This design was run with modified .lib files in place of the original ASAP7 PDK's. Gate delays, capacitances and power were changed (see the excerpt below), so these are not the results of the original ASAP7. The PDK's .lef, .gds and wire RC files are unchanged.

## config.mk

```make
export PLATFORM = asap7
export DESIGN_NAME = dsi_pixel_feeder
export DESIGN_NICKNAME = d
export VERILOG_FILES = /design/src/rtl/dsi_pkg.sv /design/src/rtl/dsi_sync_fifo.sv /design/src/rtl/dsi_pixel_feeder.sv
export SDC_FILE = /design/constraint.sdc
export NUM_CORES = 1
export LEC_CHECK = 0
export ABC_CLOCK_PERIOD_IN_PS = 1098
export BUFFER_PORTS_ARGS = -buffer_cell BUFx4_ASAP7_75t_R
export CAP_MARGIN = 25
export CORE_MARGIN = 0.5
export CORE_UTILIZATION = 39
export CORNER = TC
export CTS_CLUSTER_SIZE = 8
export DETAILED_ROUTE_END_ITERATION = 10
export REMOVE_ABC_BUFFERS = 1
export SKIP_CTS_REPAIR_TIMING = 1
export SYNTH_ARGS = -nofsm -noshare
export SYNTH_HDL_FRONTEND = slang
export SYNTH_SLANG_ARGS = --single-unit
export TC_NLDM_LIB_FILES = /design/modified/asap7sc7p5t_AO_RVT_TT_nldm_211120.lib /design/modified/asap7sc7p5t_INVBUF_RVT_TT_nldm_220122.lib /design/modified/asap7sc7p5t_OA_RVT_TT_nldm_211120.lib /design/modified/asap7sc7p5t_SIMPLE_RVT_TT_nldm_211120.lib /design/modified/asap7sc7p5t_SEQ_RVT_TT_nldm_220123.lib
```

## constraint.sdc

```tcl
# times in ps, capacitances in fF
create_clock -name clk -period 1098 [get_ports clk]
set_input_delay 54.9 -clock clk [delete_from_list [all_inputs] [get_ports clk]]
set_output_delay 54.9 -clock clk [all_outputs]
set_load 5 [all_outputs]
```

## src/rtl/dsi_pkg.sv

```systemverilog
// Shared constants and state type for the DSI pixel feeder.
package dsi_pkg;

    localparam int                 PIXEL_W     = 24;
    localparam logic [PIXEL_W-1:0] BLANK_PIXEL = 24'h000000;

    typedef enum logic [1:0] {
        IDLE   = 2'd0,
        PRIME  = 2'd1,
        STREAM = 2'd2
    } feeder_state_t;

endpackage

```

## src/rtl/dsi_sync_fifo.sv

```systemverilog
// Single-clock FIFO, DEPTH x W, with registered occupancy and full/empty flags.
module dsi_sync_fifo #(
    parameter int DEPTH = 16,
    parameter int W     = 24
) (
    input  logic                     clk,
    input  logic                     rst,
    input  logic                     push,
    input  logic [W-1:0]             wr_data,
    input  logic                     pop,
    output logic [W-1:0]             rd_data,
    output logic                     full,
    output logic                     empty,
    output logic [$clog2(DEPTH):0]   level
);

    localparam int AW = $clog2(DEPTH);
    localparam int LW = AW + 1;

    logic [W-1:0]  mem_q [DEPTH];
    logic [AW-1:0] wr_ptr_q, wr_ptr_d;
    logic [AW-1:0] rd_ptr_q, rd_ptr_d;
    logic [LW-1:0] count_q, count_d;
    logic          do_push, do_pop;

    assign full    = (count_q == LW'(DEPTH));
    assign empty   = (count_q == '0);
    assign level   = count_q;
    assign rd_data = mem_q[rd_ptr_q];

    // Guards make the FIFO safe even if a caller pushes when full or pops when empty.
    assign do_push = push && !full;
    assign do_pop  = pop && !empty;

    always_comb begin
        wr_ptr_d = wr_ptr_q;
        rd_ptr_d = rd_ptr_q;
        count_d  = count_q;
        if (do_push) wr_ptr_d = wr_ptr_q + 1'b1;
        if (do_pop)  rd_ptr_d = rd_ptr_q + 1'b1;
        if (do_push && !do_pop)      count_d = count_q + 1'b1;
        else if (do_pop && !do_push) count_d = count_q - 1'b1;
    end

    always_ff @(posedge clk or posedge rst) begin
        if (rst) begin
            wr_ptr_q <= '0;
            rd_ptr_q <= '0;
            count_q  <= '0;
        end else begin
            wr_ptr_q <= wr_ptr_d;
            rd_ptr_q <= rd_ptr_d;
            count_q  <= count_d;
        end
    end

    always_ff @(posedge clk) begin
        if (do_push) mem_q[wr_ptr_q] <= wr_data;
    end

endmodule

```

## src/rtl/dsi_pixel_feeder.sv

```systemverilog
// Buffers RGB pixels and presents one per serializer slot; blank on underflow.
// Optional DSI_FEEDER_UNDERFLOW_CNT_EN adds a saturating underflow_count output.
//
//   state  | meaning
//   IDLE   | not streaming, output blank, slot counter held at 0
//   PRIME  | waiting for FIFO to reach PRIME_LEVEL before first slot
//   STREAM | one pixel per SLOT_CYCLES clocks, blank if FIFO empty at load
module dsi_pixel_feeder
    import dsi_pkg::*;
#(
    parameter int                 DEPTH       = 16,
    parameter int                 SLOT_CYCLES = 24,
    parameter int                 PRIME_LEVEL = 4,
    parameter logic [PIXEL_W-1:0] BLANK_PIX   = BLANK_PIXEL
) (
    input  logic                     clk,
    input  logic                     rst,
    input  logic                     run,
    input  logic                     in_valid,
    input  logic [PIXEL_W-1:0]       in_pixel,
    output logic                     in_ready,
    output logic [PIXEL_W-1:0]       pixel_data_out,
    output logic                     slot_start,
    output logic [$clog2(DEPTH):0]   fill_level,
    output logic                     underflow
`ifdef DSI_FEEDER_UNDERFLOW_CNT_EN
    ,output logic [15:0]             underflow_count
`endif
);

    localparam int                LW        = $clog2(DEPTH) + 1;
    localparam int                CW        = $clog2(SLOT_CYCLES);
    localparam logic [CW-1:0]     SLOT_LAST = CW'(SLOT_CYCLES - 1);
    localparam logic [LW-1:0]     PRIME_LVL = LW'(PRIME_LEVEL);

    feeder_state_t      state_q, state_d;
    logic [CW-1:0]      slot_cnt_q, slot_cnt_d;
    logic [PIXEL_W-1:0] pix_q, pix_d;
    logic               slot_start_q, slot_start_d;
    logic               underflow_q, underflow_d;

    logic               fifo_pop, fifo_full, fifo_empty;
    logic [PIXEL_W-1:0] fifo_head;
    logic [LW-1:0]      fifo_level;

    dsi_sync_fifo #(
        .DEPTH (DEPTH),
        .W     (PIXEL_W)
    ) u_fifo (
        .clk     (clk),
        .rst     (rst),
        .push    (in_valid && !fifo_full),
        .wr_data (in_pixel),
        .pop     (fifo_pop),
        .rd_data (fifo_head),
        .full    (fifo_full),
        .empty   (fifo_empty),
        .level   (fifo_level)
    );

    assign in_ready       = !fifo_full;
    assign fill_level     = fifo_level;
    assign pixel_data_out = pix_q;
    assign slot_start     = slot_start_q;
    assign underflow      = underflow_q;

    always_comb begin
        state_d      = state_q;
        slot_cnt_d   = slot_cnt_q;
        pix_d        = pix_q;
        slot_start_d = 1'b0;
        underflow_d  = 1'b0;
        fifo_pop     = 1'b0;
        case (state_q)
            IDLE: begin
                slot_cnt_d = '0;
                pix_d      = BLANK_PIX;
                if (run) state_d = PRIME;
            end
            PRIME: begin
                slot_cnt_d = '0;
                pix_d      = BLANK_PIX;
                if (!run) begin
                    state_d = IDLE;
                end else if (fifo_level >= PRIME_LVL) begin
                    state_d      = STREAM;
                    fifo_pop     = 1'b1;
                    pix_d        = fifo_head;
                    slot_start_d = 1'b1;
                end
            end
            STREAM: begin
                if (slot_cnt_q == SLOT_LAST) begin
                    slot_cnt_d = '0;
                    if (!run) begin
                        state_d = IDLE;
                        pix_d   = BLANK_PIX;
                    end else if (!fifo_empty) begin
                        fifo_pop     = 1'b1;
                        pix_d        = fifo_head;
                        slot_start_d = 1'b1;
                    end else begin
                        // Keep the slot cadence on underflow; no re-prime.
                        pix_d        = BLANK_PIX;
                        underflow_d  = 1'b1;
                        slot_start_d = 1'b1;
                    end
                end else begin
                    slot_cnt_d = slot_cnt_q + 1'b1;
                end
            end
            default: begin
                state_d    = IDLE;
                slot_cnt_d = '0;
                pix_d      = BLANK_PIX;
            end
        endcase
    end

    always_ff @(posedge clk or posedge rst) begin
        if (rst) begin
            state_q      <= IDLE;
            slot_cnt_q   <= '0;
            pix_q        <= BLANK_PIX;
            slot_start_q <= 1'b0;
            underflow_q  <= 1'b0;
        end else begin
            state_q      <= state_d;
            slot_cnt_q   <= slot_cnt_d;
            pix_q        <= pix_d;
            slot_start_q <= slot_start_d;
            underflow_q  <= underflow_d;
        end
    end

`ifdef DSI_FEEDER_UNDERFLOW_CNT_EN
    logic [15:0] ucnt_q, ucnt_d;

    // Counts alongside the pulse so the value is current while underflow is high.
    always_comb begin
        ucnt_d = ucnt_q;
        if (underflow_d && (ucnt_q != 16'hFFFF)) ucnt_d = ucnt_q + 16'd1;
    end

    always_ff @(posedge clk or posedge rst) begin
        if (rst) ucnt_q <= '0;
        else     ucnt_q <= ucnt_d;
    end

    assign underflow_count = ucnt_q;
`endif

endmodule

```

## asap7_excerpts/config.mk

```make
# From asap7/config.mk (excerpt)
# A value set with ?= is a default, which the design's own settings replace.
export DONT_USE_CELLS          = *x1p*_ASAP7* *xp*_ASAP7*
export DONT_USE_CELLS          += SDF* ICG*
export IO_PLACER_H             ?= M4
export IO_PLACER_V             ?= M5
export PLACE_DENSITY ?= 0.60
export MIN_ROUTING_LAYER       ?= M2
export MIN_CLK_ROUTING_LAYER   ?= M4
export MAX_ROUTING_LAYER       ?= M7
```

## asap7_excerpts/tech.lef

```lef
# From asap7/lef/asap7_tech_1x_201209.lef (excerpt)
LAYER M1
  TYPE ROUTING ;
  DIRECTION VERTICAL ;
  PITCH 0.036 ;
  WIDTH 0.018 ;
END M1
LAYER M2
  TYPE ROUTING ;
  DIRECTION HORIZONTAL ;
  WIDTH 0.018 ;
  PITCH 0.045 0.036 ;
END M2
LAYER M3
  TYPE ROUTING ;
  DIRECTION VERTICAL ;
  PITCH 0.036 ;
  WIDTH 0.018 ;
END M3
LAYER M4
  TYPE ROUTING ;
  DIRECTION HORIZONTAL ;
  PITCH 0.048 ;
  WIDTH 0.024 ;
END M4
LAYER M5
  TYPE ROUTING ;
  DIRECTION VERTICAL ;
  PITCH 0.048 ;
  WIDTH 0.024 ;
END M5
LAYER M6
  TYPE ROUTING ;
  DIRECTION HORIZONTAL ;
  PITCH 0.064 ;
  WIDTH 0.032 ;
END M6
LAYER M7
  TYPE ROUTING ;
  DIRECTION VERTICAL ;
  PITCH 0.064 ;
  WIDTH 0.032 ;
  TYPE ROUTING ;
  DIRECTION VERTICAL ;
END M7
# From asap7/lef/asap7sc7p5t_28_R_1x_220121a.lef (excerpt)
SITE asap7sc7p5t
  CLASS CORE ;
  SIZE 0.054 BY 0.270 ;
END asap7sc7p5t
```

## asap7_excerpts/setRC.tcl

```tcl
# From asap7/setRC.tcl (excerpt)
# kohm/um and fF/um, for estimates until the routed wires are extracted.
set_layer_rc -layer M2 -resistance 4.62311E-02 -capacitance 1.84542E-01
set_layer_rc -layer M3 -resistance 3.63251E-02 -capacitance 1.53955E-01
set_layer_rc -layer M4 -resistance 2.03083E-02 -capacitance 1.89434E-01
set_layer_rc -layer M5 -resistance 1.93005E-02 -capacitance 1.71593E-01
set_layer_rc -layer M6 -resistance 1.18619E-02 -capacitance 1.76146E-01
set_layer_rc -layer M7 -resistance 1.25311E-02 -capacitance 1.47030E-01
set_wire_rc -signal -resistance 3.23151E-02 -capacitance 1.73323E-01
set_wire_rc -clock -resistance 5.13971E-02 -capacitance 1.44549E-01
```

## asap7_excerpts/modified/cells.lib

```liberty
/* Modified .lib (not the original ASAP7 values) */
/* Excerpt of the modified library that the flow read. It holds, for a selection of cell families,
   the type with the most total area after synthesis (run 1). Some cells of the worst setup path
   after synthesis (run 1) are included. Some of that path's arcs have their delay table, with only
   the index points near the path's slews and loads. Of an arc's conditions, only those that set its
   delay on the path are kept. Further tables are examples, with their first few index points only.
   All files have the units and conditions of the first. Other cells, attributes and tables are
   omitted. */
/* /design/modified/asap7sc7p5t_AO_RVT_TT_nldm_211120.lib (modified) */
library (asap7sc7p5t_AO_RVT_TT_nldm_211120) {
  delay_model : table_lookup;
  capacitive_load_unit (1,ff);
  leakage_power_unit : "1pW";
  time_unit : "1ps";
  voltage_unit : "1V";
  nom_voltage : 0.7;
  lu_table_template (delay_template_7x7_x1) {
    variable_1 : input_net_transition;
    variable_2 : total_output_net_capacitance;
  }
  power_lut_template (power_template_7x7_x1) {
    variable_1 : input_transition_time;
    variable_2 : total_output_net_capacitance;
  }
  cell (AO21x1_ASAP7_75t_R) {
    area : 0.08748;
    leakage_power () {
      value : 148.026;
    }
    pin (Y) {
      direction : output;
      function : "(A1 * A2) + (B)";
      timing () {
        related_pin : "A2";
        timing_sense : positive_unate;
        timing_type : combinational;
        cell_rise (delay_template_7x7_x1) {
          index_1 ("20, 40, 80");
          index_2 ("1.44, 2.88");
          values ( \
            "22.7903, 28.4005", \
            "26.6011, 32.3549", \
            "31.8113, 37.5153" \
          );
        }
      }
      internal_power () {
        related_pin : "B";
        when : "(!A1 * !A2)";
        rise_power (power_template_7x7_x1) {
          index_1 ("5, 10");
          index_2 ("0.72, 1.44, 2.88");
          values ( \
            "0.150597, 0.156638, 0.161583", \
            "0.144399, 0.150098, 0.155225" \
          );
        }
      }
    }
    pin (A1) {
      direction : input;
      capacitance : 0.494862;
    }
    pin (A2) {
      direction : input;
      capacitance : 0.507318;
    }
    pin (B) {
      direction : input;
      capacitance : 0.507956;
    }
  }
}
/* /design/modified/asap7sc7p5t_INVBUF_RVT_TT_nldm_220122.lib (modified) */
library (asap7sc7p5t_INVBUF_RVT_TT_nldm_211120) {
  lu_table_template (delay_template_7x7_x1) {
    variable_1 : input_net_transition;
    variable_2 : total_output_net_capacitance;
  }
  cell (BUFx2_ASAP7_75t_R) {
    area : 0.0729;
    leakage_power () {
      value : 294.68;
    }
    pin (Y) {
      direction : output;
      function : "A";
      timing () {
        related_pin : "A";
        timing_sense : positive_unate;
        timing_type : combinational;
        cell_rise (delay_template_7x7_x1) {
          index_1 ("5, 10");
          index_2 ("1.44, 2.88, 5.76");
          values ( \
            "17.3105, 20.6996, 26.8069", \
            "19.1276, 22.4455, 28.6647" \
          );
        }
      }
    }
    pin (A) {
      direction : input;
      capacitance : 0.411395;
    }
  }
  cell (INVx1_ASAP7_75t_R) {
    area : 0.04374;
    leakage_power () {
      value : 100.783;
    }
    pin (Y) {
      direction : output;
      function : "!A";
    }
    pin (A) {
      direction : input;
      capacitance : 0.570334;
    }
  }
  cell (INVx2_ASAP7_75t_R) {
    area : 0.05832;
    pin (Y) {
      direction : output;
      function : "!A";
      timing () {
        related_pin : "A";
        timing_sense : negative_unate;
        timing_type : combinational;
        cell_fall (delay_template_7x7_x1) {
          index_1 ("20, 40");
          index_2 ("1.44, 2.88");
          values ( \
            "11.9939, 16.2218", \
            "15.7498, 21.5934" \
          );
        }
      }
    }
    pin (A) {
      direction : input;
      capacitance : 1.09739;
    }
  }
}
/* /design/modified/asap7sc7p5t_OA_RVT_TT_nldm_211120.lib (modified) */
library (asap7sc7p5t_OA_RVT_TT_nldm_211120) {
  lu_table_template (delay_template_7x7_x1) {
    variable_1 : input_net_transition;
    variable_2 : total_output_net_capacitance;
  }
  cell (OA211x2_ASAP7_75t_R) {
    area : 0.11664;
    leakage_power () {
      value : 194.889;
    }
    pin (Y) {
      direction : output;
      function : "(A1 * B * C) + (A2 * B * C)";
    }
    pin (A1) {
      direction : input;
      capacitance : 0.400235;
    }
    pin (A2) {
      direction : input;
      capacitance : 0.423865;
    }
    pin (B) {
      direction : input;
      capacitance : 0.322926;
    }
    pin (C) {
      direction : input;
      capacitance : 0.331652;
    }
  }
  cell (OAI21x1_ASAP7_75t_R) {
    area : 0.11664;
    pin (Y) {
      direction : output;
      function : "(!A1 * !A2) + (!B)";
      timing () {
        related_pin : "A2";
        timing_sense : negative_unate;
        timing_type : combinational;
        cell_rise (delay_template_7x7_x1) {
          index_1 ("20, 40, 80");
          index_2 ("0.72, 1.44, 2.88, 5.76");
          values ( \
            "15.1494, 18.4133, 24.456, 36.4337", \
            "19.0149, 22.9107, 29.8619, 42.1524", \
            "24.5088, 29.2648, 38.0098, 52.5418" \
          );
        }
      }
    }
    pin (A1) {
      direction : input;
      capacitance : 0.912168;
    }
    pin (A2) {
      direction : input;
      capacitance : 0.781048;
    }
    pin (B) {
      direction : input;
      capacitance : 1.02557;
    }
  }
}
/* /design/modified/asap7sc7p5t_SIMPLE_RVT_TT_nldm_211120.lib (modified) */
library (asap7sc7p5t_SIMPLE_RVT_TT_nldm_211120) {
  lu_table_template (delay_template_7x7_x1) {
    variable_1 : input_net_transition;
    variable_2 : total_output_net_capacitance;
  }
  power_lut_template (power_template_7x7_x1) {
    variable_1 : input_transition_time;
    variable_2 : total_output_net_capacitance;
  }
  cell (AND2x2_ASAP7_75t_R) {
    area : 0.08748;
    leakage_power () {
      value : 184.237;
    }
    pin (Y) {
      direction : output;
      function : "(A * B)";
    }
    pin (A) {
      direction : input;
      capacitance : 0.565491;
    }
    pin (B) {
      direction : input;
      capacitance : 0.615797;
    }
  }
  cell (AND3x1_ASAP7_75t_R) {
    area : 0.08748;
    pin (Y) {
      direction : output;
      function : "(A * B * C)";
      timing () {
        related_pin : "A";
        timing_sense : positive_unate;
        timing_type : combinational;
        cell_rise (delay_template_7x7_x1) {
          index_1 ("20, 40");
          index_2 ("0.72, 1.44, 2.88");
          values ( \
            "30.7568, 35.1459, 42.7656", \
            "36.5068, 41.0278, 48.7439" \
          );
        }
      }
    }
    pin (A) {
      direction : input;
      capacitance : 0.690013;
    }
    pin (B) {
      direction : input;
      capacitance : 0.647028;
    }
    pin (C) {
      direction : input;
      capacitance : 0.646179;
    }
  }
  cell (FAx1_ASAP7_75t_R) {
    area : 0.20412;
    leakage_power () {
      value : 367.087;
    }
    pin (CON) {
      direction : output;
      function : "(!A * !B) + (!A * !CI) + (!B * !CI)";
      timing () {
        related_pin : "CI";
        timing_sense : negative_unate;
        timing_type : combinational;
        when : "(!A * B)";
        cell_rise (delay_template_7x7_x1) {
          index_1 ("10, 20, 40");
          index_2 ("1.44, 2.88, 5.76");
          values ( \
            "33.3821, 48.1274, 77.5854", \
            "37.3878, 52.113, 81.519", \
            "45.9032, 60.6354, 89.8556" \
          );
        }
      }
    }
    pin (SN) {
      direction : output;
      function : "(A * B * !CI) + (A * !B * CI) + (!A * B * CI) + (!A * !B * !CI)";
    }
    pin (A) {
      direction : input;
      capacitance : 1.71734;
    }
    pin (B) {
      direction : input;
      capacitance : 1.87691;
    }
    pin (CI) {
      direction : input;
      capacitance : 1.40479;
    }
  }
  cell (NAND2x1_ASAP7_75t_R) {
    area : 0.08748;
    leakage_power () {
      value : 139.59;
    }
    pin (Y) {
      direction : output;
      function : "(!A) + (!B)";
      timing () {
        related_pin : "A";
        timing_sense : negative_unate;
        timing_type : combinational;
        cell_rise (delay_template_7x7_x1) {
          index_1 ("5, 10, 20");
          index_2 ("0.72, 1.44");
          values ( \
            "10.0658, 12.9411", \
            "11.7297, 14.6994", \
            "15.2782, 18.1919" \
          );
        }
      }
    }
    pin (A) {
      direction : input;
      capacitance : 1.13871;
    }
    pin (B) {
      direction : input;
      capacitance : 1.13888;
    }
  }
  cell (NOR2x1_ASAP7_75t_R) {
    area : 0.08748;
    leakage_power () {
      value : 108.323;
    }
    pin (Y) {
      direction : output;
      function : "(!A * !B)";
      timing () {
        related_pin : "A";
        timing_sense : negative_unate;
        timing_type : combinational;
        cell_rise (delay_template_7x7_x1) {
          index_1 ("5, 10");
          index_2 ("0.72, 1.44, 2.88");
          values ( \
            "16.0483, 20.8997, 30.457", \
            "18.6483, 23.538, 33.145" \
          );
        }
      }
      internal_power () {
        related_pin : "B";
        rise_power (power_template_7x7_x1) {
          index_1 ("5, 10");
          index_2 ("0.72, 1.44");
          values ( \
            "0.28054, 0.286038", \
            "0.271645, 0.280105" \
          );
        }
      }
    }
    pin (A) {
      direction : input;
      capacitance : 1.14155;
    }
    pin (B) {
      direction : input;
      capacitance : 1.15959;
    }
  }
  cell (OR3x2_ASAP7_75t_R) {
    area : 0.10206;
    pin (Y) {
      direction : output;
      function : "(A) + (B) + (C)";
      timing () {
        related_pin : "C";
        timing_sense : positive_unate;
        timing_type : combinational;
        cell_fall (delay_template_7x7_x1) {
          index_1 ("40, 80");
          index_2 ("2.88, 5.76, 11.52");
          values ( \
            "77.6656, 88.7762, 107.257", \
            "88.059, 99.5282, 118.417" \
          );
        }
      }
    }
    pin (A) {
      direction : input;
      capacitance : 0.609204;
    }
    pin (B) {
      direction : input;
      capacitance : 0.567645;
    }
    pin (C) {
      direction : input;
      capacitance : 0.597884;
    }
  }
  cell (OR4x1_ASAP7_75t_R) {
    area : 0.10206;
    leakage_power () {
      value : 166.995;
    }
    pin (Y) {
      direction : output;
      function : "(A) + (B) + (C) + (D)";
    }
    pin (A) {
      direction : input;
      capacitance : 0.61406;
    }
    pin (B) {
      direction : input;
      capacitance : 0.568411;
    }
    pin (C) {
      direction : input;
      capacitance : 0.56421;
    }
    pin (D) {
      direction : input;
      capacitance : 0.584249;
    }
  }
  cell (TIEHIx1_ASAP7_75t_R) {
    area : 0.04374;
    leakage_power () {
      value : 0.990821;
    }
    pin (H) {
      direction : output;
      function : "1";
    }
  }
  cell (XNOR2x1_ASAP7_75t_R) {
    area : 0.17496;
    pin (Y) {
      direction : output;
      function : "(A * B) + (!A * !B)";
      timing () {
        related_pin : "B";
        timing_sense : positive_unate;
        timing_type : combinational;
        when : "A";
        cell_rise (delay_template_7x7_x1) {
          index_1 ("10, 20, 40");
          index_2 ("0.72, 1.44");
          values ( \
            "26.049, 28.688", \
            "28.9926, 31.569", \
            "33.7332, 36.4227" \
          );
        }
      }
    }
    pin (A) {
      direction : input;
      capacitance : 1.17006;
    }
    pin (B) {
      direction : input;
      capacitance : 1.16759;
    }
  }
  cell (XNOR2x2_ASAP7_75t_R) {
    area : 0.16038;
    leakage_power () {
      value : 295.671;
    }
    pin (Y) {
      direction : output;
      function : "(A * B) + (!A * !B)";
    }
    pin (A) {
      direction : input;
      capacitance : 0.748944;
    }
    pin (B) {
      direction : input;
      capacitance : 0.724068;
    }
  }
}
/* /design/modified/asap7sc7p5t_SEQ_RVT_TT_nldm_220123.lib (modified) */
library (asap7sc7p5t_SEQ_RVT_TT_nldm_220123) {
  lu_table_template (delay_template_7x7) {
    variable_1 : input_net_transition;
    variable_2 : total_output_net_capacitance;
  }
  power_lut_template (passive_power_template_7x1) {
    variable_1 : input_transition_time;
  }
  cell (DFFASRHQNx1_ASAP7_75t_R) {
    area : 0.37908;
    pin (QN) {
      direction : output;
      function : "IQN";
      timing () {
        related_pin : "CLK";
        timing_sense : non_unate;
        timing_type : rising_edge;
        cell_fall (delay_template_7x7) {
          index_1 ("5, 10");
          index_2 ("0.72, 1.44, 2.88, 5.76");
          values ( \
            "70.627, 78.4796, 90.7417, 108.871", \
            "72.9375, 80.8082, 93.0763, 111.206" \
          );
        }
      }
    }
    pin (CLK) {
      direction : input;
      capacitance : 0.356432;
    }
    pin (D) {
      direction : input;
      capacitance : 0.432493;
    }
    pin (RESETN) {
      direction : input;
      capacitance : 0.569638;
    }
    pin (SETN) {
      direction : input;
      capacitance : 0.831176;
    }
    ff (IQN,IQNN) {
      clear : "!SETN";
      clocked_on : "CLK";
      next_state : "!D";
      preset : "!RESETN";
    }
  }
  cell (DFFHQNx1_ASAP7_75t_R) {
    area : 0.2916;
    leakage_power () {
      value : 360.687;
    }
    pin (QN) {
      direction : output;
      function : "IQN";
    }
    pin (CLK) {
      direction : input;
      capacitance : 0.365547;
      internal_power () {
        when : "(!D * !QN)";
        fall_power (passive_power_template_7x1) {
          index_1 ("5, 10");
          values ( \
            "0.619744, 0.616037" \
          );
        }
      }
    }
    pin (D) {
      direction : input;
      capacitance : 0.430293;
    }
    ff (IQN,IQNN) {
      clocked_on : "CLK";
      next_state : "!D";
    }
  }
}
```

Results with the modified .lib:
==> Word-level counts from Yosys, hierarchy flattened <==
Memories as Yosys holds them, arrays and structs flattened.
Index checks and enable logic that the tools add are counted.
{ "op_classes": {"n_addsub": 5, "n_mul": 0, "n_div": 0, "order_cmp": 1, "eq_ne": 8, "shift": 0, "n_mux": 31, "n_bitwise": 0, "n_reduce_logical": 13} }
{ "op_table": {"columns": ["operator", "count"], "rows": [
  ["$mux W24", 5],
  ["$pmux W24 S2", 1],
  ["$mux W5", 4],
  ["$mux W1", 13],
  ["$add A5 B1 Y5 const B", 2],
  ["$eq A5 B5 Y1 const B", 2],
  ["$mux W2", 5],
  ["$add A4 B1 Y4 const B", 2],
  ["$ne A2 B2 Y1 const B", 3],
  ["$pmux W2 S3", 1],
  ["$ge A5 B3 Y1 const B", 1],
  ["$logic_and A1 B1 Y1", 5],
  ["$logic_not A5 Y1", 1],
  ["$sub A5 B1 Y5 const B", 1],
  ["$logic_not A1 Y1", 4],
  ["$pmux W1 S2", 2],
  ["$reduce_and A4 Y1", 1],
  ["$ne A3 B3 Y1 const B", 1],
  ["$eq A2 B1 Y1 const B", 1],
  ["$eq A2 B2 Y1 const B", 1],
  ["$logic_not A2 Y1", 1],
  ["$reduce_bool A2 Y1", 1]
]} }
{ "totals": {"register_bits": 46, "latch_bits": 0, "ramBits": 384, "romBits": 0, "input_bits": 28, "output_inout_bits": 32, "wordCells": 67, "memories": 1} }
{ "memory_table": {"columns": ["name", "depth", "width", "rd", "rd_ports_with_merged_regs", "wr", "line", "text"], "rows": [
  ["u_fifo.mem_q", 16, 24, 1, 0, 1, "dsi_sync_fifo.sv:20", "logic [W-1:0] mem_q [DEPTH];"]
]} }

==> Depth between registers and ports, before layout <==
Gate-level depths: netlist (run 1).
{ "logic_depth": {"word_depth": 9, "depth_mapped": 12, "ltp_nobuf": 11} }

==> By module <==
Synthesis (run 1) repeated with hierarchy kept, for this count alone.
{ "hier_totals": {"hier_cells": 2534, "area_unflattened_um2": 305.684} }
{ "modules_own_cells": {"columns": ["module", "instances", "cells_each", "area_each_um2", "seq_area_each_um2"], "rows": [
  ["dsi_sync_fifo", 1, 2355, 280.636, 116.902],
  ["dsi_pixel_feeder", 1, 179, 25.048, 12.510]
]} }

==> Worst setup path before layout (run 1) <==
OpenSTA, ideal clock, no wires.
{ "synth_path": {"path_type": "register to register", "start": "reg slot_cnt_q[0]", "end": "reg u_fifo.count_q[3], in the netlist u_fifo.level[3]", "setup_time_ps": 36.5, "arrival_time_ps": 538.2, "required_time_ps": 1061.5, "slack_ps": 523.3, "stages_incl_launch_ff": 12, "n_path_buf": 0, "period_less_slack_ps": 574.7, "path_cell_list": "DFFASRHQNx1 > OR3x2 > OR5x1 > OAI21x1 > AO21x1 > INVx2 > FAx1 > FAx1 > INVx1 > AND3x1 > AO22x1 > XNOR2x1"} }
{ "synth_via": {"elab_chain_len": 7, "word_cells_on_any_way": 9, "classes_between": "1 x eq/ne; 3 x mux; 5 x reduce/logical"} }
{ "synth_lines": {"columns": ["item", "line", "text"], "rows": [
  ["start, declared", "dsi_pixel_feeder.sv:37", "logic [CW-1:0] slot_cnt_q, slot_cnt_d;"],
  ["start signal, assigned", "dsi_pixel_feeder.sv:129", "slot_cnt_q <= slot_cnt_d;"],
  ["$eq A5 B5 Y1 *", "dsi_pixel_feeder.sv:93", "if (slot_cnt_q == SLOT_LAST) begin"],
  ["$mux W1 *", "dsi_pixel_feeder.sv:93", null],
  ["$pmux W1 S2 *", "dsi_pixel_feeder.sv:74", "case (state_q)"],
  ["$logic_and A1 B1 Y1 *", "dsi_sync_fifo.sv:33", "assign do_pop = pop && !empty;"],
  ["$logic_not A1 Y1", "dsi_sync_fifo.sv:41", "if (do_push && !do_pop) count_d = count_q + 1'b1;"],
  ["$logic_and A1 B1 Y1", "dsi_sync_fifo.sv:41", null],
  ["$mux W5 or $reduce_bool A2 Y1 (tied branches)", null, null],
  ["end signal, assigned", "dsi_sync_fifo.sv:53", "count_q <= count_d;"],
  ["end, declared", "dsi_sync_fifo.sv:23", "logic [LW-1:0] count_q, count_d;"]
]} }
Mark *: on every way between the ends. The rest lies on a longest branch, timed or not.
A chain may end at the register's enable or synchronous reset.

==> Worst setup path in the final report (run 1) <==
Same ends and word-level chain as after synthesis.

==> Cells and area after synthesis (run 1), for the excerpt's cell types <==
{ "synth_cells_by_type": {"columns": ["cell", "count", "total_area_um2"], "rows": [
  ["DFFHQNx1", 384, 111.974],
  ["AO21x1", 335, 29.306],
  ["NOR2x1", 309, 27.031],
  ["NAND2x1", 263, 23.007],
  ["OA211x2", 186, 21.695],
  ["DFFASRHQNx1", 46, 17.438],
  ["BUFx2", 220, 16.038],
  ["INVx1", 232, 10.148],
  ["AND2x2", 34, 2.974],
  ["AND3x1", 15, 1.312],
  ["XNOR2x2", 7, 1.123],
  ["OAI21x1", 9, 1.050],
  ["OR4x1", 5, 0.510],
  ["FAx1", 2, 0.408],
  ["XNOR2x1", 2, 0.350],
  ["OR3x2", 1, 0.102],
  ["INVx2", 1, 0.058],
  ["TIEHIx1", 1, 0.044],
  ["other types (17)", 161, 19.333],
  ["total", 2213, 283.902]
]} }

==> Worst setup path after synthesis (run 1), arc by arc <==
OpenSTA, ideal clock, no wires.
{ "synth_launch": {"path_type": "register to register", "launch_clock_arrival_ps": 0.0} }
{ "synth_path_arcs": {"columns": ["cell", "arc", "edges", "input_transition_ps", "output_load_fF", "cell_delay_ps"], "rows": [
  ["DFFASRHQNx1", "CLK -> QN", "rise -> fall", 0.0, 2.75, 87.3],
  ["OR3x2", "C -> Y", "fall -> fall", 50.3, 3.88, 84.2],
  ["OR5x1", "E -> Y", "fall -> fall", 39.2, 1.35, 93.2],
  ["OAI21x1", "A2 -> Y", "fall -> rise", 36.3, 1.53, 22.5],
  ["AO21x1", "A2 -> Y", "rise -> rise", 27.1, 2.50, 28.3],
  ["INVx2", "A -> Y", "rise -> fall", 24.3, 1.83, 14.1],
  ["FAx1", "CI -> CON", "fall -> rise", 14.8, 3.11, 52.4],
  ["FAx1", "B -> CON", "rise -> fall", 103.1, 1.20, 53.9],
  ["INVx1", "A -> Y", "fall -> rise", 60.6, 0.69, 22.8],
  ["AND3x1", "A -> Y", "rise -> rise", 26.0, 0.35, 30.2],
  ["AO22x1", "B1 -> Y", "rise -> rise", 12.1, 1.16, 22.5],
  ["XNOR2x1", "B -> Y", "rise -> rise", 15.6, 0.43, 26.7]
]} }
{ "synth_capture": {"arrival_time_ps": 538.2, "required_time_ps": 1061.5, "slack_ps": 523.3} }

Results with the modified .lib:
==> results.json, run 1 <==
{
  "status": "completed",
  "crit_type": "register to register",
  "start_kind": "register",
  "critPathCaptureType": "register",
  "port_buffers": 59,
  "ir_worst_vdd_v": 0.00331,
  "worstRegToRegCells": 11,
  "swShare_pct": 26.2,
  "die_x_um": 28.0,
  "path_clk_slew_ps": 10,
  "fin_crit_sh_pct": 59.4,
  "synth_fa_ha_area_share_pct": 0.144,
  "die-area_um2": 783,
  "p_sw_uw": 801,
  "synth_most_common_cell": "DFFHQNx1",
  "worstSetupPathDepth": 11,
  "fmax_mhz": 1530,
  "synth_compound_area_share_pct": 24.0,
  "route.detailed.drc": 0,
  "crit_chain": "OR3x2, OR5x1, OAI21x1, AO21x1, INVx2, FAx1, FAx1, INVx1, AND3x1, AO22x1, XNOR2x1",
  "syn_area_um2": 284,
  "synth_flop_cell": "DFFHQNx1",
  "cts_buffer_depth": 3,
  "r2r-end": "u_fifo.level[3]",
  "synth.avg_cell_area_um2": 0.128,
  "hpwlAfterDp_mm": 3.06,
  "yosys.area.top_type": "DFFHQNx1",
  "holdCritPathClass": "input port to register",
  "h-tree-depth": 2,
  "crit_buf_inv": 2,
  "crit_path_start": "slot_cnt_q[0]",
  "overflow": 0,
  "fin_ws_ps": 446,
  "yosysTopAreaCellShare_pct": 39.4,
  "crit_required_ps": 1160,
  "worstSetupEndpoint": "u_fifo.level[3]",
  "p_int_uw": 2260,
  "synth_commonest_cells": "DFFHQNx1 (384), AO21x1 (335), NOR2x1 (309), NAND2x1 (263), INVx1 (232)",
  "critPathTopFamily": "simple AND/OR/NAND/NOR gates",
  "finalCriticalPeriod_ps": 652,
  "syn_inst": 2213,
  "gp_congestion": 0.524,
  "first_global_vias": 16501,
  "dr_total_vias": 18536,
  "grt_max_degree": 130,
  "drive_gt1_share_pct": 23.9,
  "multi_input_area_um2": 128,
  "rr_startpoint": "slot_cnt_q[0]",
  "ys_ff_latch": 430,
  "p_clk_share_pct": 21.6,
  "clock_latency_ps": 97,
  "start_util_pct": 39.5,
  "avgViaCountPerCell": 7.47,
  "rows": 99,
  "antenna_cells": 0,
  "crit_fanout": 12,
  "wire_per_inst_um": 2.40,
  "fillers": 3438,
  "numCtsBuffers": 59,
  "finalHoldViolations": 0,
  "synthSimpleGateAreaFrac_pct": 20.4,
  "ys_seq_area_share_pct": 45.6,
  "slowest_stage": "OR5x1",
  "ant_nets": 0,
  "rsz0062_at_grt": "false",
  "reg2reg_slack_ps": 446,
  "ys_warn_count": 1,
  "place_ws_ps": 453,
  "root_buffer": "BUFx8",
  "async_reset_ff_share_pct": 10.7,
  "pwr-share-seq_pct": 37.8,
  "p_comb_share_pct": 40.6,
  "cp_slowest_stage_delay_ps": 98,
  "max_cap_viol_count": 0,
  "grt_pass1_wl_mm": 9.02,
  "finish.utilization_pct": 43.0,
  "cts_tree": "done",
  "nets": 2237,
  "synth_cell_types": 35,
  "power_density_nw_per_um2": 9910,
  "drt_iter0_markers": 494,
  "coreArea_um2": 719,
  "die_height_um": 28.0,
  "area_growth_pct": 8.80,
  "clock_sinks": 430,
  "finalSetupViolations": 0,
  "relSlewSlack_pct": 18.1,
  "regArea_um2": 129,
  "worst_pin_slew_ps": 262,
  "wirelength_mm": 5.95,
  "pin_count": 60,
  "synth_comb_area_leader": "compound AO/OA/AOI/OAI gates",
  "maxSlewViolCount": 0,
  "track_usage_pct": 8.98,
  "synthTopCellsByArea": "DFFHQNx1 (39%), AO21x1 (10%), NOR2x1 (9.5%)",
  "crit_arrival_ps": 714,
  "first_pass_iters": 3,
  "cpMostUsedCell": "FAx1",
  "power_leakage_uw": 0.391,
  "skew_ps": 9.27,
  "synth_xor_xnor_area_share_pct": 0.575
}
-- worst min path at each step --
stage | end | from | slack [ps] | cells past startpoint
floorplan | underflow | run | 55 | 1
global placement | u_fifo.mem_q[1][19] | u_fifo.mem_q[1][19] | 66 | 1
detailed placement | u_fifo.mem_q[1][16] | u_fifo.mem_q[1][16] | 66 | 1
CTS | u_fifo.mem_q[2][1] | in_pixel[1] | -11 | 2
global route | u_fifo.mem_q[2][1] | in_pixel[1] | 6 | 3
finish | u_fifo.mem_q[11][13] | in_pixel[13] | 11 | 3
-- worst min-delay path, stage by stage --
cell and delay [ps]:
BUFx2 15, BUFx4 32, AO21x1 23
-- cell type report --
cell class              instances  area share [%]
clock buffers                  87            6.65
clock inverters                 2           0.217
inverters                     233            3.32
multi-input cells            1326            41.4
flip-flops and latches        430            41.9
well taps                     248            2.34
tie cells                      46           0.651
repair buffers                111            3.51
-- cell usage in the layout, fill, tap and decap left out, types with 5 or more instances in the layout --
cell type and count:
OA21x2 50, BUFx6f 7, AND2x2 34, INVx1 229, XNOR2x2 7, AO21x1 335
OA33x2 44, AO32x1 25, OA211x2 186, NOR2x1 309, OAI21x1 9, BUFx4 59
TIEHIx1 46, AND3x1 15, BUFx8 5, OR4x1 5, BUFx2 52, DFFHQNx1 384
NAND2x1 263, BUFx3 18, DFFASRHQNx1 46, BUFx16f 56, AND4x1 13
-- routing by layer --
metal / track usage, % / vias up / share of wire, % / wire, um
M1: - / 7269 / - / -
M5: 1.76 / 0 / 2.2 / 129
M7: 0 / - / 0 / 0
M4: 1.75 / 112 / 7.5 / 449
M2: 21.9 / 10380 / 42 / 2510
M3: 18.3 / 775 / 48 / 2860
M6: 0 / 0 / 0 / 0
-- through the flow --
stage          hold WS, ps  area, um^2  instances  total power [uW]  TNS (ps)
2_1_floorplan         54.8         270       2035              2390    -28396
3_3_place_gp          65.5         285       2367              2390         0
3_5_place_dp          66.1         285       2367              2400         0
4_1_cts              -10.9         307       2456              3060         0
5_1_grt               6.13         309       2483              3150         0
6_report              11.5         309       2483              3060         0
-- cells by family after synthesis --
logic type               count (synthesis)
AO/OA/AOI/OAI                          660
XOR/XNOR                                10
adder cells (fa/ha/maj)                  2
buffers and inverters                  456
flip-flops                             430
other                                    1
AND/OR/NAND/NOR                        654
-- sequential cells by signal, summed over array words and instances, names as in the netlist --
name and count:
state_q 2, underflow 1, slot_start 1, u_fifo.mem_q 384, u_fifo.level 5, u_fifo.rd_ptr_q 4
slot_cnt_q 5, pixel_data_out 24, u_fifo.wr_ptr_q 4
-- power by group through the flow --
stage	registers, uW	clock network, uW	logic, uW
after global routing	1170	684	1300
final	1160	661	1240
after global placement	1170	0	1220
after floorplan	1210	0	1180
after detailed placement	1170	0	1230
after CTS	1160	666	1240
Note: power is estimated with default switching activity, not from simulation.
==> inputs of run 2 (changes only) <==
Settings changed: ABC_CLOCK_PERIOD_IN_PS 1098 to 529.
Clock period 1098 ps to 529 ps, I/O delays scaled along.
Results with the modified .lib:
==> run 2 against run 1 <==
  * The run now ends with setup timing unresolved
  * Sequential power increased by 110%
  * Critical path depth did not move
  * Register-to-register slack worse by 450 ps
  * Core utilization rose by 1.1 points
  * Cell count increased by 3.6%
  * First-iteration DRC count is 5.3% higher
  * Critical path type unchanged
  * Highest routed layer unchanged
==> results.json, run 2 (synthesis gave the netlist of run 1 again) <==
{
  "die-area_um2": 783,
  "h-tree-depth": 2,
  "grt_max_degree": 92,
  "finalSetupViolations": 1,
  "place_ws_ps": -11.1,
  "port_buffers": 59,
  "nets": 2328,
  "cts_buffer_depth": 3,
  "wirelength_mm": 6.31,
  "drt_iter0_markers": 520,
  "power.total_uw": 6400,
  "instances_no_fill": 2573,
  "gp_congestion": 0.535,
  "numCtsBuffers": 59,
  "finalCriticalPeriod_ps": 531,
  "status": "complete, but fails checks",
  "relSlewSlack_pct": 36.8,
  "wl_m4_um": 511,
  "path_clk_slew_ps": 11,
  "finalHoldViolations": 0,
  "avgViaCountPerCell": 7.57,
  "grt_pass1_wl_mm": 9.30,
  "clock_sinks": 430,
  "rsz0062_at_grt": "true",
  "coreArea_um2": 719,
  "power_density_nw_per_um2": 20200,
  "m2_length_mm": 2.69,
  "fin_crit_sh_pct": 100,
  "wire_per_inst_um": 2.45,
  "route.detailed.drc": 0,
  "area_growth_pct": 11.5,
  "violations": "setup timing",
  "dp_cells": 2405,
  "clock_latency_ps": 98,
  "root_buffer": "BUFx8",
  "holdCritPathClass": "input port to async pin",
  "top_register": "u_fifo.mem_q",
  "die_height_um": 28.0,
  "die_x_um": 28.0,
  "start_util_pct": 39.5,
  "ir_worst_vdd_v": 0.00646,
  "cts_tree": "done",
  "dr_total_vias": 19488,
  "track_usage_pct": 9.24,
  "rows": 99,
  "crit_type": "register to register",
  "layout_commonest_cell": "DFFHQNx1",
  "first_pass_iters": 4,
  "hpwlAfterDp_mm": 3.48,
  "first_global_vias": 16974,
  "wl_m3_mm": 2.98,
  "overflow": 0,
  "maxUsedRoutingLayer": "M5",
  "fmax_mhz": 1880,
  "max_cap_viol_count": 0,
  "pin_count": 60,
  "crit_required_ps": 598,
  "crit_arrival_ps": 600,
  "power_leakage_uw": 0.415,
  "antenna_cells": 0,
  "worstRegToRegCells": 11,
  "largest_register_ffs": 384,
  "ant_nets": 0,
  "mostFrequentLayoutCells": "DFFHQNx1 (384), AO21x1 (335), NOR2x1 (309)",
  "worst_pin_slew_ps": 202,
  "maxSlewViolCount": 0,
  "fin_ws_ps": -2.36,
  "skew_ps": 9.61,
  "crit_fanout": 2,
  "drive_gt1_share_pct": 26.9,
  "start_kind": "register",
  "critPathCaptureType": "register"
}
-- run 2: cell count changes in the layout (fill, tap and decap cells not counted), sizes merged --
cell / previous run / this run
BUF: 198 / 287
CKINVDC: 2 / 3
-- run 2: critical path: stages (launching register included) --
cell and delay [ps]:
DFFASRHQNx1 79, OR3x2 69, OR5x1 91, OAI21x1 24, AO21x1 26, INVx2 17, FAx1 46, FAx1 46
INVx1 23, AND3x1 32, AO22x2 21, XNOR2x1 26
-- run 2: routing by layer --
metal / vias to the layer above / global-route usage, %
M1: 7449 / -
M6: 0 / 0
M5: 0 / 1.78
M3: 1016 / 18.4
M7: - / 0
M2: 10900 / 23.3
M4: 123 / 1.65
-- run 2: layout make-up --
type / instances / area [um^2]
fill: 3472 / 402
sequential: 430 / 129
multi-input combinational: 1326 / 128
clock buffer: 85 / 20.1
timing repair buffer: 202 / 18.5
inverter: 233 / 10.2
tap: 248 / 7.23
tie: 46 / 2.01
clock inverter: 3 / 1.11
-- run 2: path summary, 6_finish.rpt --
kind,to,startpoint,slack [ps]
worst max register to register,u_fifo.level[3],slot_cnt_q[1],-2
worst min-delay path,pixel_data_out[22],rst,2
max in group asynchronous,pixel_data_out[14],rst,475
min in group clk,u_fifo.mem_q[15][2],in_pixel[2],8
worst max-delay path,u_fifo.level[3],slot_cnt_q[1],-2
worst min register to register,u_fifo.mem_q[1][19],u_fifo.mem_q[1][19],66
-- run 2: metrics by stage --
stage	hold WS, ps	utilization [%]	TNS, ps	area [um^2]
global placement	65.2	40.3	-7.00	289
detailed placement	65.9	40.3	-11.1	289
CTS	-40.8	43.2	-7.07	311
global route	1.52	44.0	-18.5	317
finish	1.52	44.0	-2.36	317
floorplan	26.3	-	-62049	270
-- run 2: report_power, final --
group | internal (uW) | switching (uW) | total, uW
clock | 1010 | 353 | 1370
combinational | 1700 | 941 | 2640
sequential | 2000 | 397 | 2390
total | 4710 | 1690 | 6400
==> inputs of run 3 (changes only) <==
Settings changed: CORE_UTILIZATION 39 to 56, CTS_CLUSTER_DIAMETER from default to 20, PLACE_DENSITY from default to 0.78.
Results with the modified .lib:
==> run 3 against run 2 <==
  * The run ends with slew limit unresolved
  * Worst setup slack gained 17 ps
  * Critical path depth did not move
  * Routed wire length decreased by 8.7%
  * Via count down 2.2%
  * Combinational power hardly changed
  * Non-clock buffer count shrank 15
  * Register-to-register slack better by 17 ps
  * Design area down 1.5%
  * Largest cell class unchanged
  * Largest power group unchanged
==> results.json, run 3 (synthesis gave the netlist of run 1 again) <==
{
  "status": "complete, but fails checks",
  "violations": "slew limit",
  "crit_fanout": 2,
  "wirelength_mm": 5.76,
  "avgViaCountPerCell": 7.70,
  "gp_congestion": 0.541,
  "h-tree-depth": 2,
  "crit_arrival_ps": 581,
  "cts_buffer_depth": 3,
  "layout_commonest_cell": "DFFHQNx1",
  "holdCritPathClass": "input port to async pin",
  "power_leakage_uw": 0.408,
  "finish.utilization_pct": 62.0,
  "drive_gt1_share_pct": 26.4,
  "grt_pass1_wl_mm": 8.71,
  "fin_ws_ps": 14.7,
  "worst_pin_slew_ps": 340,
  "root_buffer": "BUFx8",
  "p_clk_share_pct": 21.0,
  "ant_nets": 0,
  "critPathCaptureType": "register",
  "start_util_pct": 56.4,
  "top_register": "u_fifo.mem_q",
  "coreArea_um2": 503,
  "p_int_uw": 4700,
  "grt_max_degree": 117,
  "ir_worst_vdd_v": 0.00662,
  "finalSetupViolations": 0,
  "numCtsBuffers": 59,
  "rsz0062_at_grt": "true",
  "max_cap_viol_count": 0,
  "die_x_um": 23.5,
  "clock_sinks": 430,
  "skew_ps": 8.34,
  "antenna_cells": 0,
  "wire_per_inst_um": 2.33,
  "nets": 2313,
  "pwr-share-seq_pct": 37.6,
  "route.detailed.drc": 0,
  "crit_required_ps": 596,
  "fin_crit_sh_pct": 97.2,
  "dr_total_vias": 19050,
  "multi_input_area_um2": 128,
  "die_height_um": 23.5,
  "overflow": 0,
  "power_density_nw_per_um2": 20400,
  "finalCriticalPeriod_ps": 514,
  "die-area_um2": 553,
  "start_kind": "register",
  "pin_count": 60,
  "clock_latency_ps": 95,
  "maxSlewViolCount": 45,
  "mostFrequentLayoutCells": "DFFHQNx1 (384), AO21x1 (335), NOR2x1 (309)",
  "regArea_um2": 129,
  "swShare_pct": 26.2,
  "crit_type": "register to register",
  "hpwlAfterDp_mm": 3.03,
  "first_global_vias": 16897,
  "rows": 83,
  "area_growth_pct": 9.89,
  "first_pass_iters": 4,
  "finalHoldViolations": 0,
  "relSlewSlack_pct": -6.28,
  "track_usage_pct": 12.1,
  "drt_iter0_markers": 533,
  "p_sw_uw": 1670,
  "place_ws_ps": -16.5,
  "largest_register_ffs": 384,
  "p_comb_share_pct": 41.4,
  "port_buffers": 59,
  "path_clk_slew_ps": 10,
  "cts_tree": "done",
  "fmax_mhz": 1940,
  "fillers": 2479
}
run 3: cell types whose count changed in the layout (fill, tap and decap cells not counted), sizes merged:
cell,previous run,this run
CKINVDC,3,1
BUF,287,271
run 3: path summary, 6_finish.rpt:
check	start	to	slack, ps	depth (start not counted)
worst min register to register	u_fifo.mem_q[1][19]	u_fifo.mem_q[1][19]	66	1
worst max-delay path	slot_cnt_q[2]	u_fifo.level[3]	15	11
min in group clk	in_pixel[13]	u_fifo.mem_q[15][13]	12	5
worst min-delay path	rst	pixel_data_out[19]	9	3
worst max register to register	slot_cnt_q[2]	u_fifo.level[3]	15	11
max in group asynchronous	rst	pixel_data_out[12]	462	3
run 3: layout make-up:
type / count / area share [%]
clock buffers: 84 / 6.43
clock inverters: 1 / 0.103
inverters: 233 / 3.29
multi-input cells: 1326 / 41.0
flip-flops and latches: 430 / 41.5
well taps: 166 / 1.55
tie cells: 46 / 0.645
repair buffers: 187 / 5.48
run 3: power groups by stage:
stage               sequential (uW)  combinational, uW  clock [uW]
floorplan                      2450               2120           0
global placement               2410               2550           0
detailed placement             2420               2570           0
CTS                            2390               2590        1340
global route                   2420               2730        1380
finish                         2390               2630        1340
run 3: per-layer routing:
layer  share of wire, %  GRT usage [%]  routed length, um  up-vias
M1                    -              -                  -     7417
M2                   37           28.7               2120    10324
M3                   50           25.7               2880     1157
M4                   11           2.12                631      152
M5                  2.2           2.43                127        0
M6                    0              0                  0        0
M7                    0              0                  0        -
run 3: through the flow:
step	hold slack (ps)	cells	instance area, um^2	total power, uW	setup TNS, ps
2_1_floorplan	26.3	2035	270	4570	-62049
3_3_place_gp	65.7	2308	286	4960	-7.26
3_5_place_dp	66.2	2308	286	4990	-16.5
4_1_cts	-36.0	2393	306	6320	-18.6
5_1_grt	7.54	2473	312	6530	-11.0
6_report	8.91	2473	312	6360	0
run 3: critical path: stages (launching register included):
cell and delay [ps]:
DFFASRHQNx1 80, OR3x2 69, OR5x1 83, OAI21x1 24, AO21x1 24, INVx2 15
FAx1 44, FAx1 46, INVx1 22, AND3x1 32, AO22x2 21, XNOR2x1 26
